File: src/rtl/req_arbiter8.sv
// req_arbiter8: 8-way request arbiter with IDLE/GRANT/RELEASE FSM, bounded hold time and timeout pulse.
// Define ARB_ROUND_ROBIN_EN for round-robin selection; otherwise the highest requesting index wins.
module req_arbiter8 #(
    parameter int HOLD_MAX = 16
) (
    input  logic       clk,
    input  logic       rst,
    input  logic [7:0] req,
    input  logic       done,
    output logic [7:0] gnt,
    output logic [2:0] gnt_id,
    output logic       gnt_valid,
    output logic       timeout
);
    typedef enum logic [1:0] {IDLE, GRANT, RELEASE} state_t;
    state_t     state_q, state_d;
    logic [7:0] gnt_q, gnt_d;
    logic [2:0] gnt_id_q, gnt_id_d;
    logic       gnt_valid_q, gnt_valid_d;
    logic       timeout_q, timeout_d;
    logic [7:0] hold_q, hold_d;
    logic [2:0] win;
    logic       grant_now, at_max, rel, keep;
`ifdef ARB_ROUND_ROBIN_EN
    logic [2:0] last_id_q, last_id_d;
`endif
    // Later loop iterations win, so the last assignment is the highest-priority requester.
    always_comb begin
        win = 3'd0;
`ifdef ARB_ROUND_ROBIN_EN
        for (int k = 8; k >= 1; k--)
            if (req[3'(last_id_q - 3'(k))]) win = 3'(last_id_q - 3'(k));
`else
        for (int i = 0; i < 8; i++)
            if (req[i]) win = 3'(i);
`endif
    end
    assign grant_now = (state_q != GRANT) && (|req);
    assign at_max    = hold_q == 8'(HOLD_MAX);
    assign rel       = !req[gnt_id_q] || done || at_max;
    assign keep      = (state_q == GRANT) && !rel;
    always_ff @(posedge clk or posedge rst) begin
        if (rst) begin
            state_q     <= IDLE;
            gnt_q       <= 8'd0;
            gnt_id_q    <= 3'd0;
            gnt_valid_q <= 1'b0;
            timeout_q   <= 1'b0;
            hold_q      <= 8'd0;
`ifdef ARB_ROUND_ROBIN_EN
            last_id_q   <= 3'd0;
`endif
        end else begin
            state_q     <= state_d;
            gnt_q       <= gnt_d;
            gnt_id_q    <= gnt_id_d;
            gnt_valid_q <= gnt_valid_d;
            timeout_q   <= timeout_d;
            hold_q      <= hold_d;
`ifdef ARB_ROUND_ROBIN_EN
            last_id_q   <= last_id_d;
`endif
        end
    end
    always_comb begin
        state_d = grant_now ? GRANT : (state_q == GRANT) ? (rel ? RELEASE : GRANT) : IDLE;
        hold_d  = grant_now ? 8'd1 : keep ? hold_q + 8'd1 : 8'd0;
    end
    // Timeout only when the hold limit alone ends the grant.
    always_comb begin
        gnt_d       = grant_now ? 8'd1 << win : keep ? gnt_q : 8'd0;
        gnt_id_d    = grant_now ? win : keep ? gnt_id_q : 3'd0;
        gnt_valid_d = grant_now || keep;
        timeout_d   = (state_q == GRANT) && at_max && req[gnt_id_q] && !done;
`ifdef ARB_ROUND_ROBIN_EN
        last_id_d   = grant_now ? win : last_id_q;
`endif
    end
    assign gnt       = gnt_q;
    assign gnt_id    = gnt_id_q;
    assign gnt_valid = gnt_valid_q;
    assign timeout   = timeout_q;
endmodule

File: config.mk
export PLATFORM = ihp-sg13g2
export DESIGN_NAME = req_arbiter8
export DESIGN_NICKNAME = d
export VERILOG_FILES = /design/src/rtl/req_arbiter8.sv
export SDC_FILE = /design/constraint.sdc
export NUM_CORES = 1
export LEC_CHECK = 0
export BUFFER_PORTS_ARGS = -buffer_cell sg13g2_buf_2
export CORE_UTILIZATION = 50
export DETAILED_ROUTE_END_ITERATION = 12
export PLACE_DENSITY = 0.75
export SYNTH_ARGS = -nofsm -noshare
export SYNTH_HDL_FRONTEND = slang
export SYNTH_SLANG_ARGS = --single-unit
File: constraint.sdc
create_clock -name clk -period 1.4 [get_ports clk]
set_input_delay 0.28 -clock clk [delete_from_list [all_inputs] [get_ports clk]]
set_output_delay 0.28 -clock clk [all_outputs]
set_load 0.005 [all_outputs]
Yosys cells after proc, flatten, opt, wreduce, memory -nomap -nowiden --
Cells that the tools add are included.
Storage, ports and cells: register bits 23, input bits 11, output and inout port bits 13, word-level logic and storage cells 43
Operators by class: $add $sub $neg 1, magnitude comparators 1, equal/unequal tests 4, shift-type cells 1, mux-type cells 18, reduce and logical (&&, ||, !) cells 12
Operators by type and width (count):
- 8-bit two-way mux | 4
- 3-bit two-way mux | 8
- 8-bit by 1-bit adder with 8-bit output (second input constant) | 1
- 8-bit by 5-bit equality test with 1-bit output (second input constant) | 1
- 8-bit OR reduction | 1
- 1-bit by 3-bit left shift with 8-bit output (first input constant) | 1
- 2-bit two-way mux | 3
- 1-bit logical AND | 5
- 3-bit by 4-bit < comparator with 1-bit output (second input constant) | 1
- 2-bit by 1-bit inequality test with 1-bit output (second input constant) | 2
- 1-bit binary-select mux with 3-bit select | 1
- 1-bit logical NOT | 3
- 1-bit logical OR | 3
- 2-bit by 1-bit equality test with 1-bit output (second input constant) | 1
- 1-bit two-way mux | 2

Depth between registers and ports, before layout --
Gate-level depths: netlist (run 1).
word-level depth 9, gate-level depth with buffers 6, gate-level depth less buffers 5

Worst setup path before layout (run 1) --
OpenSTA, ideal clock, no wires.
path kind register to register, start point register gnt_id_q[2], in the netlist gnt_id[2], end point register gnt_id_q[2], in the netlist gnt_id[2], setup time 0.119 ns, arrival time 0.922 ns, data required time 1.281 ns, slack 0.359 ns, cell stages (with the launch flop) 7, path buffers 1, clock period less this slack 1.041 ns, path through dfrbpq_1 > mux2_2 > nor3_1 > nor4_2 > and2_1 > buf_8 > a21o_1
On the way: cells in the longest elaborated chain, start to end 8
RTL lines:
- start, declared | line 18 | logic [2:0] gnt_id_q, gnt_id_d;
- start signal, assigned | line 56 | gnt_id_q <= gnt_id_d;
- 1-bit binary-select mux with 3-bit select | line 40 | assign rel = !req[gnt_id_q] || done || at_max;
- 1-bit two-way mux (not written as such) | line 40
- 1-bit logical NOT | line 40
- 1-bit logical OR (2 in series) | line 40
- 1-bit logical NOT | line 41 | assign keep = (state_q == GRANT) && !rel;
- 1-bit logical AND | line 41
- 2-bit by 1-bit inequality test with 1-bit output (no line)
Every way passes these cells. The select of a mux whose other input is x is not followed. A chain may end at the register's enable or synchronous reset.

Worst setup path in the final report (run 1) --
start point register gnt_id_q[2], in the netlist gnt_id[2], end point register gnt_q[6], in the netlist gnt[6]
On the way: cells in the longest elaborated chain, start to end 8
RTL lines:
- 1-bit binary-select mux with 3-bit select | line 40
- 1-bit two-way mux (not written as such) | line 40
- 1-bit logical NOT | line 40
- 1-bit logical OR (2 in series) | line 40
- 1-bit logical NOT | line 41
- 1-bit logical AND | line 41
- 2-bit by 1-bit inequality test with 1-bit output (no line)
- end signal, assigned | line 55 | gnt_q <= gnt_d;
- end, declared | line 17 | logic [7:0] gnt_q, gnt_d;
Every way passes these cells. The select of a mux whose other input is x is not followed.

==> impl_metrics.csv, run 1 <==
group,metric,value,unit
worst_setup_path,critPathArrivalTime,1260,ps
place,io_buffer_count,23,
flow_run,drv_cap,0,
hold_path,hold_class,"primary input to flop",
run_status,status,"complete, no violations",
timing,timing.fmax,0.849,GHz
yosys,ys_seq_area_share,53.5,%
worst_setup_path,critPathCaptureType,"flop",
place,dp_hpwl,2.83,mm
yosys,syn-cell-area,0.00202,mm^2
layout,design_area,0.00228,mm^2
power,internal_power,1210,uW
power,p_leak,0.104,uW
drt,ant_nets,0,
place,place_inst,143,
timing,worstMarginPinSlew,234,ps
timing,hold_viol,0,
clocking,clock-root-buffer,"buf_2",
power,swShare,24.0,%
drt,drc,0,
floorplan,dieHeight,98.5,um
layout,syn_to_final_growth,13.1,%
yosys,synthCells,118,
yosys,ys.flop_type,"dfrbpq_1",
power,seq_power_share,63.7,%
worst_setup_path,worstSetupStartpointType,"flop",
floorplan,die_width,98.5,um
clocking,cts_sinks,22,
drt,totalWireLength,3.53,mm
clocking,postCtsHoldBufs,0,
drt,via_per_inst,5.87,
global_routing,grt_pass1_wl,5.60,mm
place,dpl-instance-area,0.00222,mm^2
layout,nNetsFinal,161,
timing,period_minus_slack,1180,ps
drt,drtPass1Iterations,4,
global_routing,grt_use_total,5.51,%
power,switchingPower,381,uW
clocking,cts_max_level,2,
timing,finalSetupTns,0,ps
hold_path,whs_path_depth,3,
global_routing,grt_max_degree,9,
drt,drtIter0Drc,41,
worst_setup_path,reg2reg_depth,5,
power,clock_power_share,12.9,%
worst_setup_path,worstPathMaxFanout,8,
yosys,post-synth-top-count-cell,"dfrbpq_1",
timing,period_share,84.2,%
clocking,cts-buffers-inserted,5,
global_routing,grt_pass1_vias,890,
yosys,syn_avg_cell_area,17.1,um^2
place,gp_congestion,0.459,
clocking,cts.reportedPaths.clkPinSlew,70,ps
timing,rsz0062_at_grt,"no",
layout,stdcell_count,150,
timing,drv_fanout,0,
floorplan,start_util,53.0,%
yosys,syn_nets,129,
clocking,cts.path.max_buffers,2,
power,pwr-share-comb,23.5,%
floorplan,core,0.00380,mm^2
layout,num-fill-cells,210,
worst_setup_path,required,1480,ps
timing,slew_headroom,90.7,%
drt,num_vias,880,
layout,multi_input_area,844,um^2
yosys,ys.warnings.count,1,
timing,drv_slew,0,
power,irDropWorstVdd,4500,uV
clocking,cts_setup_buffers,0,
power,p_per_area,697,mW/mm^2
floorplan,std_cell_rows,16,
timing,setup_viol,0,
yosys,synth.distinct_cells,24,
drt,detail_route.wl_per_cell,23.5,um
layout,seq_area,0.00108,mm^2
yosys,synth_area_leaders,"dfrbpq_1 53%, nor2_1 5.4%, a21o_1 5.0%",
clocking,cts_tree,"done",
yosys,synth_common_cells,"22 x dfrbpq_1, 15 x nor2_1, 13 x inv_1",
yosys,synth_top_cell_area_share,53.5,%
yosys,synth_largest_area_cell,"dfrbpq_1",
floorplan,tap_cells,0,
floorplan,ios,24,
layout,layout-drive-gt1-share,22.0,%
layout,final_core_util,59.9,%
global_routing,overflow,0,
yosys,ys_ff_latch,22,
worst_setup_path,crit_type,"flop to flop",
clocking,clk_latency,190,ps
clocking,cts.repair.resized,0,
timing,fin_skew,8.19,ps
floorplan,dieArea,0.00970,mm^2
layout,antenna_cells,0,
global_routing,grt_antenna_before_repair,0,
## power by group through the flow
stage	Combinational (uW)	Clock [uW]	Sequential (uW)
2_1_floorplan	279	0	1020
3_3_place_gp	366	0	1020
3_5_place_dp	378	0	1030
4_1_cts	377	214	1010
5_1_grt	418	236	1020
6_report	373	204	1010
## path summary, 6_finish.rpt
| kind | start | endpoint | slack [ps] |
|---|---|---|---|
| min in group asynchronous | rst | gnt[3]$_DFFE_PP0P_ | 440 |
| worst min register to register | gnt[7]$_DFFE_PP0P_ | gnt[7]$_DFFE_PP0P_ | 310 |
| worst max-delay path | gnt_id[2]$_DFFE_PP0P_ | gnt[6]$_DFFE_PP0P_ | 220 |
| worst max register to register | gnt_id[2]$_DFFE_PP0P_ | gnt[6]$_DFFE_PP0P_ | 220 |
| worst min-delay path | req[7] | gnt[7]$_DFFE_PP0P_ | 300 |
| max in group asynchronous | rst | gnt[2]$_DFFE_PP0P_ | 670 |
## metal layers
layer	wire length [um]	global-route usage [%]
Metal2	2030	15.3
Metal4	66	0
Metal5	0	0
Metal3	1430	7.74
## kinds of logic after synthesis
logic type / Yosys count / synth area share [%]
AND/OR/NAND/NOR: 52 / 23.6
flip-flops: 22 / 53.5
AO/OA/AOI/OAI: 20 / 10.4
buffers and inverters: 14 / 4.68
XOR/XNOR: 7 / 5.04
multiplexers: 3 / 2.79
## through the flow
stage               setup slack, ps  power [uW]  hold WS, ps
floorplan                       359        1300          272
global placement                213        1390          294
detailed placement              164        1410          295
CTS                             211        1600          283
global route                    117        1670          290
finish                          222        1590          300
## registers in the layout (all words and copies together), names as in the netlist
register and cells:
gnt 8, gnt_id 3, gnt_valid 1, hold_q 8, state_q 1, timeout 1
## critical path, cell delays in order, from the launching register on
cell      delay, ps
dfrbpq_1        250
mux2_1          160
nor3_1           50
nor4_2          210
and2_1          240
a21o_1          150
## placed cells by master, fill, tap and decap left out
cell type  count
buf_2         28
dfrbpq_1      22
inv_1         15
nor2_1        15
o21ai_1        9
nor3_1         8
a21o_1         8
nand2_1        7
xnor2_1        5
nand2b_1       3
nand4_1        3
nor2b_1        3
a21oi_1        3
buf_1          3
mux2_1         2
nor4_2         2
and2_1         2
or2_1          2
nor4_1         2
nand3_1        2
xor2_1         2
mux2_2         1
and2_2         1
or4_1          1
nand2_2        1
## cell type report
type | count | share of cell area [%]
repair buffers | 26 | 10.1
multi-input cells | 82 | 37.0
flip-flops and latches | 22 | 47.3
clock inverters | 2 | 0.478
inverters | 13 | 3.11
clock buffers | 5 | 1.99
No activity file was read; power rests on OpenSTA's default activity.
==> run 2, diff against run 1 <==
--- a/config.mk
+++ b/config.mk
@@ -5,10 +5,11 @@
 export SDC_FILE = /design/constraint.sdc
 export NUM_CORES = 1
 export LEC_CHECK = 0
+export ABC_AREA = 1
 export BUFFER_PORTS_ARGS = -buffer_cell sg13g2_buf_2
-export CORE_UTILIZATION = 50
+export CORE_UTILIZATION = 49
 export DETAILED_ROUTE_END_ITERATION = 12
-export PLACE_DENSITY = 0.75
+export PLACE_DENSITY = 0.76
 export SYNTH_ARGS = -nofsm -noshare
 export SYNTH_HDL_FRONTEND = slang
 export SYNTH_SLANG_ARGS = --single-unit
==> constraint.sdc (replaced) <==
create_clock -name clk -period 1.05 [get_ports clk]
set_input_delay 0.21 -clock clk [delete_from_list [all_inputs] [get_ports clk]]
set_output_delay 0.21 -clock clk [all_outputs]
set_load 0.005 [all_outputs]
==> run 2 against run 1 <==
The flow now finishes with violations (setup timing). Synthesized area grew 3.9%. Largest cell class unchanged. Count of clock-buffer cells in the layout unchanged. First-iteration DRC count is 39% higher. Clock skew rose by 3.9 ps. Critical path depth rose by 5. Sequential power is 37% higher. Fmax increased by 1.2%. Synthesized cell count is 22% higher.
==> impl_metrics.csv, run 2 <==
group,metric,value,unit
run_status,status,"complete, but fails checks",
run_status,violations,"setup timing",
global_routing,globalRoutemetal2Util,16.0,%
timing,rsz0062_at_grt,"yes",
layout,layout-drive-gt1-share,27.8,%
worst_setup_path,critPathSlowestCell,"dfrbpq_2",
clocking,cts_max_level,2,
floorplan,tap_cells,0,
floorplan,die_width,100,um
layout,num-fill-cells,209,
clocking,cts.path.max_buffers,2,
worst_setup_path,cpPeakStageDelay,200,ps
hold_path,hold_class,"primary input to flop",
worst_setup_path,path_common_cell,"nand2_2",
global_routing,grt_pass1_vias,1068,
timing,worstMarginPinSlew,203,ps
yosys,synth_largest_area_cell,"dfrbpq_1",
worst_setup_path,r2r-start,"gnt_id[2]$_DFFE_PP0P_",
global_routing,grt_use_total,6.04,%
yosys,synthCells,144,
timing,worst_slack,-114,ps
floorplan,dieArea,0.0101,mm^2
layout,final_cell_mix,"35 x nand2_1, 31 x buf_2, 23 x inv_1",
drt,via_per_inst,5.62,
timing,period_share,111,%
floorplan,core,0.00392,mm^2
yosys,ys_seq_area_share,51.5,%
yosys,ys_ff_latch,22,
worst_setup_path,critPathArrivalTime,1230,ps
timing,period_minus_slack,1160,ps
drt,ant_nets,0,
drt,drtIter0Drc,57,
global_routing,grt_antenna_before_repair,0,
timing,drv_slew,0,
worst_setup_path,crit_type,"flop to flop",
drt,detail_route.wl_per_cell,20.9,um
yosys,ys.flop_type,"dfrbpq_1",
floorplan,std_cell_rows,16,
layout,antenna_cells,0,
worst_setup_path,worstSetupStartpointType,"flop",
timing,timing.fmax,0.859,GHz
floorplan,start_util,53.4,%
drt,num_vias,1051,
timing,slew_headroom,91.9,%
floorplan,ios,24,
clocking,clock-root-buffer,"buf_2",
clocking,cts_tree,"done",
global_routing,gr-usage-metal4,0.249,%
yosys,syn_avg_cell_area,14.5,um^2
worst_setup_path,worst-path-buf-inv,3,
floorplan,dieHeight,100,um
timing,hold_viol,0,
worst_setup_path,critPathTopFamily,"simple AND/OR/NAND/NOR gates",
global_routing,grt-busiest-layer,"Metal2",
yosys,syn_nets,155,
yosys,synth_common_cells,"37 x nand2_1, 22 x dfrbpq_1, 21 x inv_1",
yosys,syn-cell-area,0.00209,mm^2
clocking,cts.reportedPaths.clkPinSlew,60,ps
power,p_per_area,963,mW/mm^2
timing,finalSetupTns,-1400,ps
layout,nNetsFinal,198,
timing,drv_fanout,0,
worst_setup_path,worstPathMaxFanout,8,
layout,stdcell_count,187,
clocking,cts_sinks,22,
worst_setup_path,cp_cell_sequence,"buf_8 -> o21ai_1 -> nand2_2 -> nand2_2 -> nor2_2 -> nor3_2 -> buf_2 -> nand2_2 -> buf_4 -> nor2_1",
global_routing,grt.metal3_usage,8.85,%
hold_path,min-delay-start,"req[7]",
place,place_inst,176,
layout,syn_to_final_growth,19.7,%
global_routing,grt_max_degree,9,
power,p_leak,0.100,uW
yosys,post-synth-top-count-cell,"nand2_1",
worst_setup_path,startpoint,"gnt_id[2]$_DFFE_PP0P_",
clocking,clk_latency,200,ps
yosys,synth_area_leaders,"dfrbpq_1 51%, nand2_1 13%, nand3_1 7.4%",
drt,totalWireLength,3.92,mm
worst_setup_path,required,1120,ps
place,dp_hpwl,3.14,mm
global_routing,overflow,0,
clocking,postCtsHoldBufs,0,
power,irDropWorstVdd,11100,uV
worst_setup_path,critPathCaptureType,"flop",
yosys,synth.distinct_cells,20,
global_routing,grt_pass1_wl,6.44,mm
place,io_buffer_count,23,
place,gp_congestion,0.463,
clocking,cts-buffers-inserted,5,
drt,drc,0,
layout,layout_commonest_cell,"nand2_1",
flow_run,drv_cap,0,
yosys,synth_top_cell_area_share,51.5,%
timing,setup_viol,20,
timing,fin_skew,12.1,ps
yosys,ys.warnings.count,1,
drt,drtPass1Iterations,4,
## run 2: changes by cell type in the layout (fill, tap and decap cells not counted), sizes merged, moves of 5 or more
cell   change
a21o       -7
buf       +12
inv        +9
nand2     +32
nand3     +15
nor2       +5
nor3       -7
o21ai      -7
## run 2: repair_timing
item | 4_1_cts | 5_1_grt
pin swaps | 1 | 1
setup buffers | 2 | 2
gates resized for setup | 5 | 4
endpoints found under the setup margin | 20 | 20
## run 2: cell families after synthesis
group	Yosys count	synth area share, %
compound gates	8	3.64
xor+xnor	5	3.47
buf+inv	24	7.37
flops	22	51.5
simple gates	85	34.1
## run 2: through the flow
step	setup slack, ps	util, %	power (uW)	cell area (um^2)	hold WS (ps)
after floorplan	30.6	-	1810	2090	276
after global placement	-17.0	60.6	2020	2380	285
after detailed placement	-65.4	60.6	2060	2380	285
after CTS	-44.6	63.0	2370	2470	219
after global routing	-199	63.9	2560	2510	217
final	-114	63.9	2410	2510	222
## run 2: routing by layer
metal / routed length, um / part of all wire, % / vias to the layer above
Metal1: - / - / 547
Metal2: 2190 / 56 / 466
Metal3: 1570 / 40 / 38
Metal4: 165 / 4.2 / 0
Metal5: 0 / 0 / -
## run 2: worst reg2reg max path, delay by kind of cell (launching register included)
kind / cells / stage delay, ps
and+or+nand+nor: 6 / 400
buffers and inverters: 3 / 310
AOI/OAI and AO/OA: 1 / 140
DFF: 1 / 200
## run 2: final cells by class
class | instances | area (um^2) | area share (%)
inverter | 22 | 122 | 4.85
clock inverter | 2 | 10.9 | 0.434
sequential | 22 | 1080 | 43.2
multi-input combinational | 98 | 876 | 35.0
timing repair buffer | 38 | 370 | 14.8
clock buffer | 5 | 45.4 | 1.81
## run 2: path summary, 6_finish.rpt
| kind | endpoint | slack [ps] | cells past startpoint |
|---|---|---|---|
| min reg2reg | gnt[4]$_DFFE_PP0P_ | 300 | 2 |
| min in group asynchronous | hold_q[4]$_DFF_PP0_ | 370 | 2 |
| max in group asynchronous | gnt_valid$_DFF_PP0_ | 470 | 3 |
| max reg2reg | hold_q[5]$_DFF_PP0_ | -110 | 10 |
| min | gnt[7]$_DFFE_PP0P_ | 220 | 3 |
| max | hold_q[5]$_DFF_PP0_ | -110 | 10 |
## run 2: power by group
group	switching (uW)	internal [uW]	total, uW
Combinational	425	326	751
Sequential	66.8	1310	1380
Clock	178	101	279
Total	670	1740	2410
==> run 3, diff against run 2 <==
--- a/config.mk
+++ b/config.mk
@@ -10,6 +10,7 @@
 export CORE_UTILIZATION = 49
 export DETAILED_ROUTE_END_ITERATION = 12
 export PLACE_DENSITY = 0.76
+export SETUP_SLACK_MARGIN = 0.5
 export SYNTH_ARGS = -nofsm -noshare
 export SYNTH_HDL_FRONTEND = slang
 export SYNTH_SLANG_ARGS = --single-unit
==> run 3 against run 2 <==
The flow still finishes with violations (setup timing). Sequential share of layout area decreased by 3.2 points. Count of clock-buffer cells in the layout increased by 1. Critical path depth unchanged. Core utilization increased by 5.5 points. Highest routed layer unchanged. Register-to-register slack got worse by 30 ps. First-iteration DRC count increased by 65%. Clock skew decreased by 1.3 ps.
==> impl_metrics.csv, run 3 (same netlist as run 2, synthesis figures left out) <==
group,metric,value,unit
worst_setup_path,reg2reg_depth,10,
global_routing,grt_antenna_before_repair,0,
run_status,violations,"setup timing",
clocking,cts_tree,"done",
place,io_buffer_count,23,
global_routing,grt_use_total,6.23,%
power,irDropWorstVdd,5850,uV
layout,num-fill-cells,189,
layout,antenna_cells,0,
drt,num_vias,1136,
worst_setup_path,r2r_setup_slack,-150,ps
place,dp_hpwl,3.04,mm
worst_setup_path,crit_type,"flop to flop",
timing,fin_skew,10.8,ps
floorplan,tap_cells,0,
timing,setup_viol,21,
timing,slew_headroom,91.0,%
floorplan,std_cell_rows,16,
timing,rsz0062_at_grt,"yes",
floorplan,start_util,53.4,%
layout,final_cell_mix,"36 x nand2_1, 32 x buf_2, 30 x buf_1",
hold_path,hold_class,"primary input to asynchronous set/reset pin",
timing,timing.fmax,0.835,GHz
floorplan,ios,24,
layout,stdcell_count,210,
floorplan,dieHeight,100,um
global_routing,grt_max_degree,9,
clocking,cts.reportedPaths.clkPinSlew,70,ps
timing,worst_slack,-148,ps
worst_setup_path,critPathCaptureType,"flop",
worst_setup_path,critPathArrivalTime,1280,ps
layout,seq_area,0.00109,mm^2
timing,drv_slew,0,
timing,drv_fanout,0,
worst_setup_path,required,1130,ps
layout,nNetsFinal,220,
floorplan,die_width,100,um
power,p_per_area,943,mW/mm^2
floorplan,dieArea,0.0101,mm^2
clocking,cts_max_level,2,
power,p_leak,0.0917,uW
place,place_inst,183,
clocking,clock-root-buffer,"buf_2",
timing,worstMarginPinSlew,225,ps
global_routing,grt_pass1_vias,1158,
drt,drtIter0Drc,94,
drt,drtPass1Iterations,4,
drt,detail_route.wl_per_cell,20.1,um
timing,period_share,114,%
global_routing,overflow,0,
global_routing,grt_pass1_wl,6.72,mm
timing,holdWs,230,ps
drt,wl_metal2,2.26,mm
worst_setup_path,timing.rr.end,"hold_q[2]$_DFF_PP0_",
drt,metal3_length,1.71,mm
timing,hold_viol,0,
drt,drc,0,
drt,ant_nets,0,
clocking,cts_sinks,22,
layout,layout-drive-gt1-share,29.0,%
drt,via_per_inst,5.41,
layout,syn_to_final_growth,30.0,%
worst_setup_path,worstPathMaxFanout,8,
run_status,status,"complete, but fails checks",
place,gp_congestion,0.473,
layout,layout_commonest_cell,"nand2_1",
clocking,cts.path.max_buffers,2,
floorplan,core,0.00392,mm^2
clocking,cts-buffers-inserted,5,
timing,period_minus_slack,1200,ps
drt,totalWireLength,4.21,mm
worst_setup_path,r2r-start,"gnt_id[2]$_DFFE_PP0P_",
clocking,clk_latency,200,ps
layout,multi_input_area,891,um^2
drt,dr_wl_metal4,234,um
worst_setup_path,worstSetupStartpointType,"flop",
flow_run,drv_cap,0,
## run 3: cell count changes in the layout (fill, tap and decap cells not counted), sizes merged
cell	change
buf	+23
## run 3: where the power goes
group | switching, uW | internal [uW]
clock | 178 | 112
combinational | 481 | 410
sequential | 64.0 | 1320
total | 722 | 1840
## run 3: worst max path at each step
stage	endpoint	startpoint	slack (ps)
3_3_place_gp	hold_q[2]$_DFF_PP0_	req[6]	4
2_1_floorplan	gnt[3]$_DFFE_PP0P_	gnt_id[2]$_DFFE_PP0P_	80
6_report	hold_q[2]$_DFF_PP0_	gnt_id[2]$_DFFE_PP0P_	-150
4_1_cts	hold_q[1]$_DFF_PP0_	gnt_id[2]$_DFFE_PP0P_	-20
3_5_place_dp	hold_q[5]$_DFF_PP0_	req[6]	-40
5_1_grt	hold_q[0]$_DFF_PP0_	gnt_id[2]$_DFFE_PP0P_	-250
## run 3: metrics by stage
step / setup WS, ps / cell area (um^2) / setup TNS (ps) / total power (uW) / utilization [%]
floorplan: 78.7 / 2100 / 0 / 1810 / -
global placement: 4.19 / 2410 / 0 / 2030 / 61.6
detailed placement: -39.4 / 2410 / -184 / 2050 / 61.6
CTS: -23.0 / 2620 / -181 / 2440 / 66.9
global route: -253 / 2720 / -4270 / 2710 / 69.4
finish: -148 / 2720 / -2640 / 2570 / 69.4
## run 3: worst max-delay path, stage by stage (launching register included)
cell      delay (ps)
dfrbpq_2         220
buf_2             80
nor2_2            30
nor2b_1           80
nand2_1          100
nand3_1           80
nand2_2           60
nor3_2           110
buf_2            120
nand2_2          130
nor2_1            80
## run 3: cell type report
cell class              instances  area share (%)
inverters                      22            4.80
clock buffers                   6            1.93
clock inverters                 2           0.400
repair buffers                 60            20.2
multi-input cells              98            32.7
flip-flops and latches         22            39.9
## run 3: what timing repair did
action | in CTS | in global routing
setup buffers | 15 | 4
setup endpoints to repair | 35 | 35
hold endpoints to repair | 0 | 0
pin swaps | 5 | 2
resized for setup | 10 | 8
hold buffers | 0 | 0
## run 3: per-layer routing
metal	vias to the layer above	global-route usage [%]	share of wire (%)
Metal4	0	0	5.6
Metal2	503	16.5	54
Metal3	39	9.31	41
Metal5	-	0	0
Metal1	594	-	-
